**src/rtl/demux1_4_fifo.sv**
```systemverilog
// Purpose: registered 1:4 stream demux, one 2-entry FIFO per channel, saturating drop counter.
// Latency: 1 cycle from input accept to out_valid on an empty channel; 1 word/cycle sustained.
// Backpressure: in_ready drops only when the selected enabled channel is full; disabled channels always sink.

// Two-entry FIFO slice for one channel; caller guarantees no push when full, no pop when empty.
module demux1_4_fifo_ch #(
  parameter int DW = 8
) (
  input  logic          clk,
  input  logic          rst_n,
  input  logic          push,
  input  logic [DW-1:0] push_data,
  input  logic          pop,
  output logic [DW-1:0] head,
  output logic [1:0]    level
);

  logic [DW-1:0] mem0;
  logic [DW-1:0] mem1;
  logic          wr_ptr;
  logic          rd_ptr;

  // Storage, pointers and occupancy; simultaneous push/pop leaves the level unchanged.
  always_ff @(posedge clk or negedge rst_n) begin
    if (!rst_n) begin
      mem0   <= '0;
      mem1   <= '0;
      wr_ptr <= 1'b0;
      rd_ptr <= 1'b0;
      level  <= 2'd0;
    end else begin
      if (push) begin
        if (wr_ptr) mem1 <= push_data;
        else        mem0 <= push_data;
        wr_ptr <= ~wr_ptr;
      end
      if (pop) rd_ptr <= ~rd_ptr;
      level <= level + {1'b0, push} - {1'b0, pop};
    end
  end

  assign head = rd_ptr ? mem1 : mem0;

endmodule

module demux1_4_fifo #(
  parameter int DW    = 8,
  parameter int CNT_W = 16
) (
  input  logic              clk,
  input  logic              rst_n,
  input  logic              in_valid,
  output logic              in_ready,
  input  logic [1:0]        in_sel,
  input  logic [DW-1:0]     in_data,
  input  logic [3:0]        ch_en,
  output logic [3:0]        out_valid,
  input  logic [3:0]        out_ready,
  output logic [4*DW-1:0]   out_data,
  output logic [7:0]        out_level,
  output logic [CNT_W-1:0]  drop_cnt
);

  logic [1:0] lvl [4];
  logic       accept;
  logic       sel_en;
  logic       drop;

  // Ready looks only at the selected channel's enable and registered level, never at out_ready.
  assign sel_en   = ch_en[in_sel];
  assign in_ready = ~sel_en | (lvl[in_sel] != 2'd2);
  assign accept   = in_valid & in_ready;
  assign drop     = accept & ~sel_en;

  for (genvar k = 0; k < 4; k++) begin : g_ch
    logic push;
    logic pop;

    assign push         = accept & sel_en & (in_sel == 2'(k));
    assign out_valid[k] = (lvl[k] != 2'd0);
    assign pop          = out_valid[k] & out_ready[k];
    assign out_level[2*k +: 2] = lvl[k];

    demux1_4_fifo_ch #(.DW(DW)) u_fifo (
      .clk       (clk),
      .rst_n     (rst_n),
      .push      (push),
      .push_data (in_data),
      .pop       (pop),
      .head      (out_data[k*DW +: DW]),
      .level     (lvl[k])
    );
  end

  // Count words sunk by disabled channels, holding at all-ones.
  always_ff @(posedge clk or negedge rst_n) begin
    if (!rst_n) begin
      drop_cnt <= '0;
    end else if (drop && (drop_cnt != {CNT_W{1'b1}})) begin
      drop_cnt <= drop_cnt + 1'b1;
    end
  end

endmodule

```
**config.mk**
```make
export PLATFORM = asap7
export DESIGN_NAME = demux1_4_fifo
export DESIGN_NICKNAME = d
export VERILOG_FILES = /design/src/rtl/demux1_4_fifo.sv
export SDC_FILE = /design/constraint.sdc
export NUM_CORES = 1
export LEC_CHECK = 0
export ABC_AREA = 1
export BUFFER_PORTS_ARGS = -buffer_cell BUFx2_ASAP7_75t_R
export CAP_MARGIN = 20
export CELL_PAD_IN_SITES_DETAIL_PLACEMENT = 0
export CELL_PAD_IN_SITES_GLOBAL_PLACEMENT = 1
export CORE_MARGIN = 2
export CORE_UTILIZATION = 45
export CORNER = BC
export CTS_CLUSTER_DIAMETER = 10
export DETAILED_ROUTE_END_ITERATION = 8
export GPL_TIMING_DRIVEN = 0
export PLACE_DENSITY_LB_ADDON = 0.1
export SYNTH_ARGS = -nofsm -noshare
export SYNTH_HDL_FRONTEND = slang
export SYNTH_SLANG_ARGS = --single-unit
```
**constraint.sdc**
```tcl
# times in ps, capacitances in fF
create_clock -name clk -period 510 [get_ports clk]
set_clock_uncertainty 5 [all_clocks]
set_input_delay 102 -clock clk [delete_from_list [all_inputs] [get_ports clk]]
set_output_delay 102 -clock clk [all_outputs]
set_load 2 [all_outputs]
```
==> results.ini, run 1 <==
[floorplanning]
rows=49
ioPinCount=82
die_y_um=17.5
fp.dieW_um=17.5
core-area_um2=177
floorplan.die_area_um2=306
initial_core_util_pct=46.2

[placed_design]
gp_congestion=0.549
dp_hpwl_um=1280
place_area_um2=95.3
io_buffers=79

[routing]
wl_um=1680
drtIter0Drc=108
firstDrtPassIters=2
drc=0
vias=5536
m2_length_um=651
ant_nets=0
dr_wl_m3_um=802
post_drt_wl_per_cell_um=1.95
m4WireLength_um=183
viasPerCell=6.41

[power_and_ir_drop]
irDropWorstVdd_mv=3.36
power_frac_clock_pct=11.7
p_switching_mw=0.615
p_int_mw=0.803
power_density_nw_per_um2=14600
p_leak_nw=45.5
p_sw_share_pct=43.3
p_comb_share_pct=53.1
power_frac_seq_pct=35.2

[worst_setup_path]
critPathMaxFanout=6
cp.arrival_ps=222
cp-end-kind=output port
worstPathRequired_ps=403
start_kind=input port
crit_type=input port to output port

[finish]
drive_gt1_share_pct=22.6
final_area_um2=96.9
n_fill_cell=1022
syn_to_final_growth_pct=18.4
finalNetCount=783
multi_input_area_um2=36.7
seqCellArea_um2=36.4
antenna_cells=0

[grt]
grt_pass1_wl_um=2690
grt_usage_pct=6.91
grt_max_degree=39
grt_pass1_vias=5140
grt_overflow=0

[cts]
cts_buffers=9
insertion_delay_ps=50
ctsResizeCount=0
htree_levels=3
cts_tree=built
cts-root-buf=BUFx4
cts.path.max_buffers=2
hold_buffers=0
clkTransAtPathRegs_ps=19
numClockSinks=96
cts_setup_buffers=0

[sta]
drv_slew=0
rsz0062_at_grt=no
slew_headroom_pct=61.3
fin_crit_ps=329
post-route-period-util_pct=64.4
tns_ps=0
fmax_mhz=3040
hold_viol=0
setup_violations=0
worst_slew_pin_slew_ps=124

[synth]
synth_area_um2=81.8
ys_ff_latch=96
ys_warn_count=1
syn_inst=575
ys_seq_area_share_pct=44.5
synth.top_cell.area_share_pct=44.5
syn_area_per_cell_um2=0.142
ys_types=26
yosys-top-cells-area=DFFASRHQNx1, OAI21x1, NOR2x1
async_flop_share_pct=100
yosysTopAreaCell=DFFASRHQNx1
synth.most_common_cell=OAI21x1
synthTopCellsByCount=OAI21x1, INVx1, DFFASRHQNx1, NOR2x1, AO21x1
synthFlopType=DFFASRHQNx1

[min_path]
min_path_type=flip-flop to flip-flop

[flow_run]
max_cap_violations=0

[outcome]
run_status=completed

-- path summary, 6_finish.rpt --
check / slack (ps) / to / from / depth (start not counted)
worst max-delay path: 181 / in_ready / in_sel[0] / 9
worst min-delay path: 34 / drop_cnt[9]$_DFFE_PN0P_ / drop_cnt[9]$_DFFE_PN0P_ / 1
worst max register to register: 284 / drop_cnt[10]$_DFFE_PN0P_ / drop_cnt[1]$_DFFE_PN0P_ / 8
worst min register to register: 34 / drop_cnt[9]$_DFFE_PN0P_ / drop_cnt[9]$_DFFE_PN0P_ / 1
max in group asynchronous: 374 / g_ch[2].u_fifo.mem1[4]$_DFFE_PN0P_ / rst_n / 2
min in group asynchronous: 59 / g_ch[1].u_fifo.mem0[6]$_DFFE_PN0P_ / rst_n / 1
-- routing by layer --
metal  global-route usage [%]  share of wire (%)  vias to the layer above
M1                          -                  -                     2070
M2                       15.7                 39                     3126
M3                       13.3                 48                      289
M4                       3.14                 11                       51
M5                       1.63                2.7                        0
M6                          0                  0                        0
M7                          0                  0                        -
-- sequential cells by signal, indices dropped and copies added, names as in the netlist --
register and count:
g_ch.u_fifo.wr_ptr 4, drop_cnt 16, g_ch.u_fifo.level 8, g_ch.u_fifo.mem0 32, g_ch.u_fifo.rd_ptr 4, g_ch.u_fifo.mem1 32
-- logic make-up (layout without fill, tap and decap cells) --
group | Yosys count | count (layout) | share of synthesized area [%]
AND/OR/NAND/NOR | 118 | 118 | 14.4
buffers and inverters | 147 | 243 | 10.6
flip-flops | 96 | 96 | 44.5
AO/OA/AOI/OAI | 189 | 189 | 25.8
other | 1 | 96 | 0.0534
XOR/XNOR | 24 | 24 | 4.70
-- power groups by stage --
stage / registers (mW) / clock network [mW] / logic (mW)
global route: 0.505 / 0.176 / 0.797
finish: 0.499 / 0.165 / 0.754
global placement: 0.507 / 0 / 0.753
CTS: 0.500 / 0.168 / 0.764
floorplan: 0.500 / 0 / 0.596
detailed placement: 0.508 / 0 / 0.763
-- worst max-delay path: stages --
cell and delay [ps]:
BUFx6f 13, INVx4 9, NOR2x2 11, NAND2x1 11
OAI21x1 10, NOR2x1 13, NAND2x2 14, AO21x1 19
BUFx2 16
-- through the flow --
| step | instances | hold WS, ps | setup slack, ps | total power [mW] | util (%) |
|---|---|---|---|---|---|
| detailed placement | 849 | 34.3 | 183 | 1.27 | 53.8 |
| finish | 864 | 34.3 | 181 | 1.42 | 54.7 |
| CTS | 864 | 34.9 | 183 | 1.43 | 54.7 |
| floorplan | 670 | 32.1 | 200 | 1.10 | - |
| global route | 864 | 36.7 | 176 | 1.48 | 54.7 |
| global placement | 847 | 33.4 | 184 | 1.26 | 53.4 |
-- placed cells by master (no fill, tap or decap) --
cell type / instances
OAI21x1: 138
INVx1: 110
DFFASRHQNx1: 96
TIEHIx1: 96
BUFx2: 90
NOR2x1: 57
AO21x1: 37
NAND2x1: 28
XOR2x2: 23
INVx2: 12
NAND2x2: 10
BUFx4: 9
NAND3x1: 8
AND3x1: 8
BUFx6f: 7
AOI21x1: 7
BUFx3: 4
BUFx12f: 4
AOI22x1: 3
NOR3x1: 3
AND2x2: 3
INVx4: 2
OA21x2: 2
BUFx16f: 2
NOR2x2: 1
OAI22x1: 1
AOI211x1: 1
XNOR2x2: 1
BUFx8: 1
INVx3: 1
BUFx12: 1
-- layout make-up --
class,instances,share of cell area (%)
repair buffers,81,6.61
well taps,98,2.95
clock buffers,13,1.52
flip-flops and latches,96,37.6
tie cells,96,4.33
clock inverters,2,0.166
multi-input cells,331,37.9
inverters,123,5.78
plain buffers,24,3.18
Note: power is estimated with default switching activity, not from simulation.
==> run 2, diff against run 1 <==
ABC_AREA = 0   (was 1)
clock period = 320 ps   (was 510 ps; I/O delays follow)
==> run 2 against run 1 <==
Compared with the run above: non-clock buffer count grew 16; largest power group unchanged; register-to-register slack worse by 220 ps; global-route usage is 0.89 points higher; total power increased by 44%; critical path depth fell by 4; sequential cell count stayed put; worst setup slack worse by 130 ps; cell count decreased by 3.7%; synthesized area decreased by 6.7%; final area down 5.4%; via count grew 4.2%.
==> results.ini, run 2 <==
[outcome]
run_status=completed

[floorplanning]
ioPinCount=82
core-area_um2=164
fp.dieW_um=17.0
die_y_um=17.0
initial_core_util_pct=46.4
rows=47
floorplan.die_area_um2=290

[routing]
dr_wl_m3_um=859
vias=5768
m2_length_um=739
drc=0
viasPerCell=6.93
ant_nets=0
wl_um=1840
m4WireLength_um=182
firstDrtPassIters=4
drtIter0Drc=185
post_drt_wl_per_cell_um=2.21

[cts]
hold_buffers=0
cts_tree=built
htree_levels=3
insertion_delay_ps=50
cts-root-buf=BUFx4
ctsResizeCount=0
cts.path.max_buffers=2
clkTransAtPathRegs_ps=21
numClockSinks=96
cts_setup_buffers=0
cts_buffers=9

[synth]
ys_types=30
ys_warn_count=1
async_flop_share_pct=100
ys_ff_latch=96
synthTopCellsByCount=DFFASRHQNx1, INVx1, OA21x2, AND4x1, AO21x1
synth.most_common_cell=DFFASRHQNx1
yosys-top-cells-area=DFFASRHQNx1, OA21x2, AND4x1
syn_inst=545
syn_area_per_cell_um2=0.140
synth.top_cell.area_share_pct=47.7
synthFlopType=DFFASRHQNx1
ys_seq_area_share_pct=47.7
yosysTopAreaCell=DFFASRHQNx1
synth_area_um2=76.4

[sta]
setup_violations=0
post-route-period-util_pct=83.5
worst_slew_pin_slew_ps=115
tns_ps=0
rsz0062_at_grt=no
fmax_mhz=3740
slew_headroom_pct=64.0
fin_crit_ps=267
drv_slew=0
hold_viol=0
final.setup.worst_slack_ps=52.8

[worst_setup_path]
crit_type=flip-flop to output port
worstPathRequired_ps=251
rr_startpoint=drop_cnt[0]$_DFFE_PN0P_
critPathMaxFanout=5
critPathBufInv=2
r2r_end=drop_cnt[6]$_DFFE_PN0P_
reg2reg_slack_ps=65
r2r_cells=7
cpMaxStageDelayCell=DFFASRHQNx1
crit_path_max_incr_delay_ps=56
cp_cell_sequence=INVx1, AND3x1, OA211x2, NOR2x1, BUFx2
start_kind=flip-flop
cp-end-kind=output port
crit_family=flip-flops
cp.arrival_ps=198

[placed_design]
dp_hpwl_um=1360
gp_congestion=0.571
io_buffers=80
post-place-ws_ps=71.9

[power_and_ir_drop]
power_density_nw_per_um2=22300
irDropWorstVdd_mv=4.94
p_leak_nw=44.3

[flow_run]
max_cap_violations=0

[finish]
most-common-layout-cells=BUFx2, DFFASRHQNx1, TIEHIx1
finalNetCount=754
drive_gt1_share_pct=32.4
layout_commonest_cell=BUFx2
top_regs=g_ch.u_fifo.mem0: 32 flops, g_ch.u_fifo.mem1: 32 flops, drop_cnt: 16 flops
syn_to_final_growth_pct=20.0
antenna_cells=0

[grt]
grt_pass1_vias=5321
grt_pass1_wl_um=2860
grt_overflow=0
grt_usage_pct=7.80
grt_max_degree=37

[min_path]
min_path_type=input port to async pin

## run 2: worst max path at each step
stage / startpoint / endpoint / slack, ps / cells past startpoint
floorplan: drop_cnt[0]$_DFFE_PN0P_ / drop_cnt[2]$_DFFE_PN0P_ / 89 / 7
global placement: drop_cnt[0]$_DFFE_PN0P_ / drop_cnt[2]$_DFFE_PN0P_ / 76 / 7
detailed placement: drop_cnt[0]$_DFFE_PN0P_ / drop_cnt[6]$_DFFE_PN0P_ / 72 / 7
CTS: g_ch[2].u_fifo.level[1]$_DFF_PN0_ / in_ready / 52 / 5
global route: g_ch[2].u_fifo.level[1]$_DFF_PN0_ / in_ready / 45 / 5
finish: g_ch[2].u_fifo.level[1]$_DFF_PN0_ / in_ready / 53 / 5
## run 2: layout make-up
type                       count  area [µm²]
multi-input combinational    316        32.7
clock inverter                 3       0.262
timing repair buffer          82        6.47
buffer                        39        3.09
sequential                    96        36.4
fill                         923        72.8
clock buffer                  13        1.63
tie                           96        4.20
tap                           94        2.74
inverter                      93        4.11
## run 2: routing by layer
layer  track usage (%)  share of wire [%]
M2                18.8                 40
M3                14.9                 47
M4                2.64                9.9
M5                1.83                3.2
M6                   0                  0
M7                   0                  0
## run 2: logic make-up (layout without fill, tap and decap cells)
kind of cell | after synthesis | after routing | synth area share [%]
buf+inv | 132 | 230 | 9.43
other cells | 1 | 96 | 0.0573
xor+xnor | 24 | 24 | 5.21
flops | 96 | 96 | 47.7
simple gates | 171 | 171 | 22.0
compound gates | 121 | 121 | 15.6
## run 2: per-stage QoR
stage          instances  area [µm²]  power, mW  util (%)  hold WS [ps]
2_1_floorplan        640        80.5       1.51         -          32.8
3_3_place_gp         814        89.1       1.76      54.2          34.4
3_5_place_dp         816        89.7       1.77      54.6          34.3
4_1_cts              832        91.6       2.05      55.7          25.3
5_1_grt              832        91.6       2.12      55.7          25.0
6_report             832        91.6       2.04      55.7          24.1
## run 2: report_power, final
group | internal (mW) | total (mW) | switching (mW) | leakage [nW]
registers | 0.677 | 0.780 | 0.104 | 11.1
clock network | 0.134 | 0.293 | 0.159 | 1.53
logic | 0.479 | 0.968 | 0.489 | 31.7
total | 1.29 | 2.04 | 0.752 | 44.3
==> run 3, diff against run 2 <==
ABC_AREA = 1   (was 0)
CORE_UTILIZATION = 43   (was 45)
clock period = 230 ps   (was 320 ps; I/O delays follow)
==> run 3 against run 2 <==
Compared with the run above: the run now ends with setup timing unresolved; worst setup slack got worse by 55 ps; via count fell by 5.6%; sequential cell count did not move; critical path type unchanged; largest power group unchanged; global-route usage fell by 1.2 points.
==> results.ini, run 3 (synthesized netlist as in run 1, its figures left out) <==
[outcome]
run_status=finished with violations
violations=setup timing

[worst_setup_path]
crit_type=flip-flop to output port
cp_cell_sequence=INVx2, NAND2x1, OAI21x1, NOR2x1, NAND2x2, AO21x1, BUFx3
start_kind=flip-flop
cp.arrival_ps=181
cpMaxStageDelayCell=DFFASRHQNx1
cp-end-kind=output port
critPathMaxFanout=2
crit_path_max_incr_delay_ps=49
worstPathRequired_ps=179
r2r_cells=11

[cts]
clkTransAtPathRegs_ps=22
insertion_delay_ps=50
numClockSinks=96
cts_buffers=9
cts.path.max_buffers=2
cts_tree=built
cts-root-buf=BUFx4
htree_levels=3

[grt]
grt_max_degree=36
gr-usage-m3_pct=13.0
top_usage_layer=M2
grt_pass1_vias=5218
gr-usage-m4_pct=2.67
grt_pass1_wl_um=2720
grt_use_m2_pct=14.8
grt_overflow=0
grt_usage_pct=6.62

[routing]
firstDrtPassIters=3
vias=5447
drc=0
drtIter0Drc=96
ant_nets=0
post_drt_wl_per_cell_um=1.90
wl_um=1670
viasPerCell=6.18

[finish]
finalNetCount=798
antenna_cells=0
layout_commonest_cell=OAI21x1
fin_util_pct=53.5
syn_to_final_growth_pct=21.0
final_cells=882
n_fill_cell=1043
most-common-layout-cells=OAI21x1, INVx1, DFFASRHQNx1, TIEHIx1, BUFx2
drive_gt1_share_pct=24.6
top_regs=g_ch.u_fifo.mem0: 32 flops, g_ch.u_fifo.mem1: 32 flops, drop_cnt: 16 flops
multi_input_area_um2=36.8
seqCellArea_um2=36.4

[floorplanning]
rows=50
ioPinCount=82
initial_core_util_pct=44.2
die_y_um=17.8
floorplan.die_area_um2=317
fp.dieW_um=17.8
core-area_um2=185

[power_and_ir_drop]
power_density_nw_per_um2=33000
irDropWorstVdd_mv=8.00
p_leak_nw=48.0
finalPower_mw=3.27

[sta]
final.setup.worst_slack_ps=-2.00
rsz0062_at_grt=yes
fin_crit_ps=232
fmax_mhz=4310
setup_violations=1
drv_slew=0
hold_viol=0
post-route-period-util_pct=101
worst_slew_pin_slew_ps=122
slew_headroom_pct=61.9

[placed_design]
placed_cells=851
io_buffers=79
dp_hpwl_um=1260
gp_congestion=0.545

[flow_run]
max_cap_violations=0

[min_path]
min_path_type=input port to async pin

## run 3: changes by cell type in the layout (fill, tap and decap cells not counted), sizes merged, moves of 21 or more
cell,delta
OAI21,+137
NOR2,+56
AND4,-50
OA21,-50
INV,+32
OR4,-23
XNOR2,-23
XOR2,+23
OR3,-21
## run 3: what timing repair did
| item | in CTS | in global routing |
|---|---|---|
| setup buffers | 7 | 10 |
| resized for setup | 21 | 4 |
| pin swaps | 2 | 1 |
| setup endpoints to repair | 33 | 12 |
| hold buffers | 0 | 0 |
## run 3: worst max-delay path: cells and delay by family, from the launching register on
family | cells | cell delay, ps
flip-flops | 1 | 49
AND/OR/NAND/NOR | 3 | 30
AO/OA/AOI/OAI | 2 | 26
buffers and inverters | 2 | 24
## run 3: through the flow
stage	instance area, µm²	setup TNS (ps)	worst slack (ps)	hold slack (ps)
3_5_place_dp	95.3	-15.0	-1.50	34.0
5_1_grt	99.1	-12.4	-9.78	4.98
3_3_place_gp	94.7	-0.511	-0.286	33.3
2_1_floorplan	86.0	0	13.6	24.1
4_1_cts	98.2	-3.55	-3.55	6.53
6_report	99.1	-2.00	-2.00	5.48
## run 3: final timing paths
path,endpoint,slack [ps],from
hold / removal,g_ch[3].u_fifo.mem0[0]$_DFFE_PN0P_,5,rst_n
setup reg to reg,g_ch[1].u_fifo.mem1[2]$_DFFE_PN0P_,11,g_ch[1].u_fifo.level[0]$_DFF_PN0_
min in group clk,g_ch[2].u_fifo.rd_ptr$_DFFE_PN0P_,14,out_ready[2]
setup / recovery,in_ready,-2,g_ch[1].u_fifo.level[0]$_DFF_PN0_
max in group asynchronous,g_ch[0].u_fifo.mem1[2]$_DFFE_PN0P_,139,rst_n
hold reg to reg,drop_cnt[9]$_DFFE_PN0P_,34,drop_cnt[9]$_DFFE_PN0P_
## run 3: final cells by class
cell class                 count  share of cell area, %
tie                           96                   4.24
sequential                    96                   36.7
clock buffer                  11                   1.34
buffer                        22                   3.37
tap                          100                   2.94
multi-input combinational    331                   37.1
timing repair buffer          98                   8.10
inverter                     123                   5.68
clock inverter                 5                  0.456
## run 3: report_power, final
part	internal (mW)	total, mW	switching [mW]
logic	0.771	1.79	1.01
clock network	0.158	0.385	0.227
registers	0.941	1.10	0.159
total	1.87	3.27	1.40
## run 3: layer usage
metal / share of wire, % / vias up / wire (µm)
M2: 40 / 3046 / 664
M1: - / 2101 / -
M7: 0 / - / 0
M6: 0 / 0 / 0
M5: 2.5 / 2 / 42
M3: 49 / 243 / 813
M4: 9.1 / 55 / 153
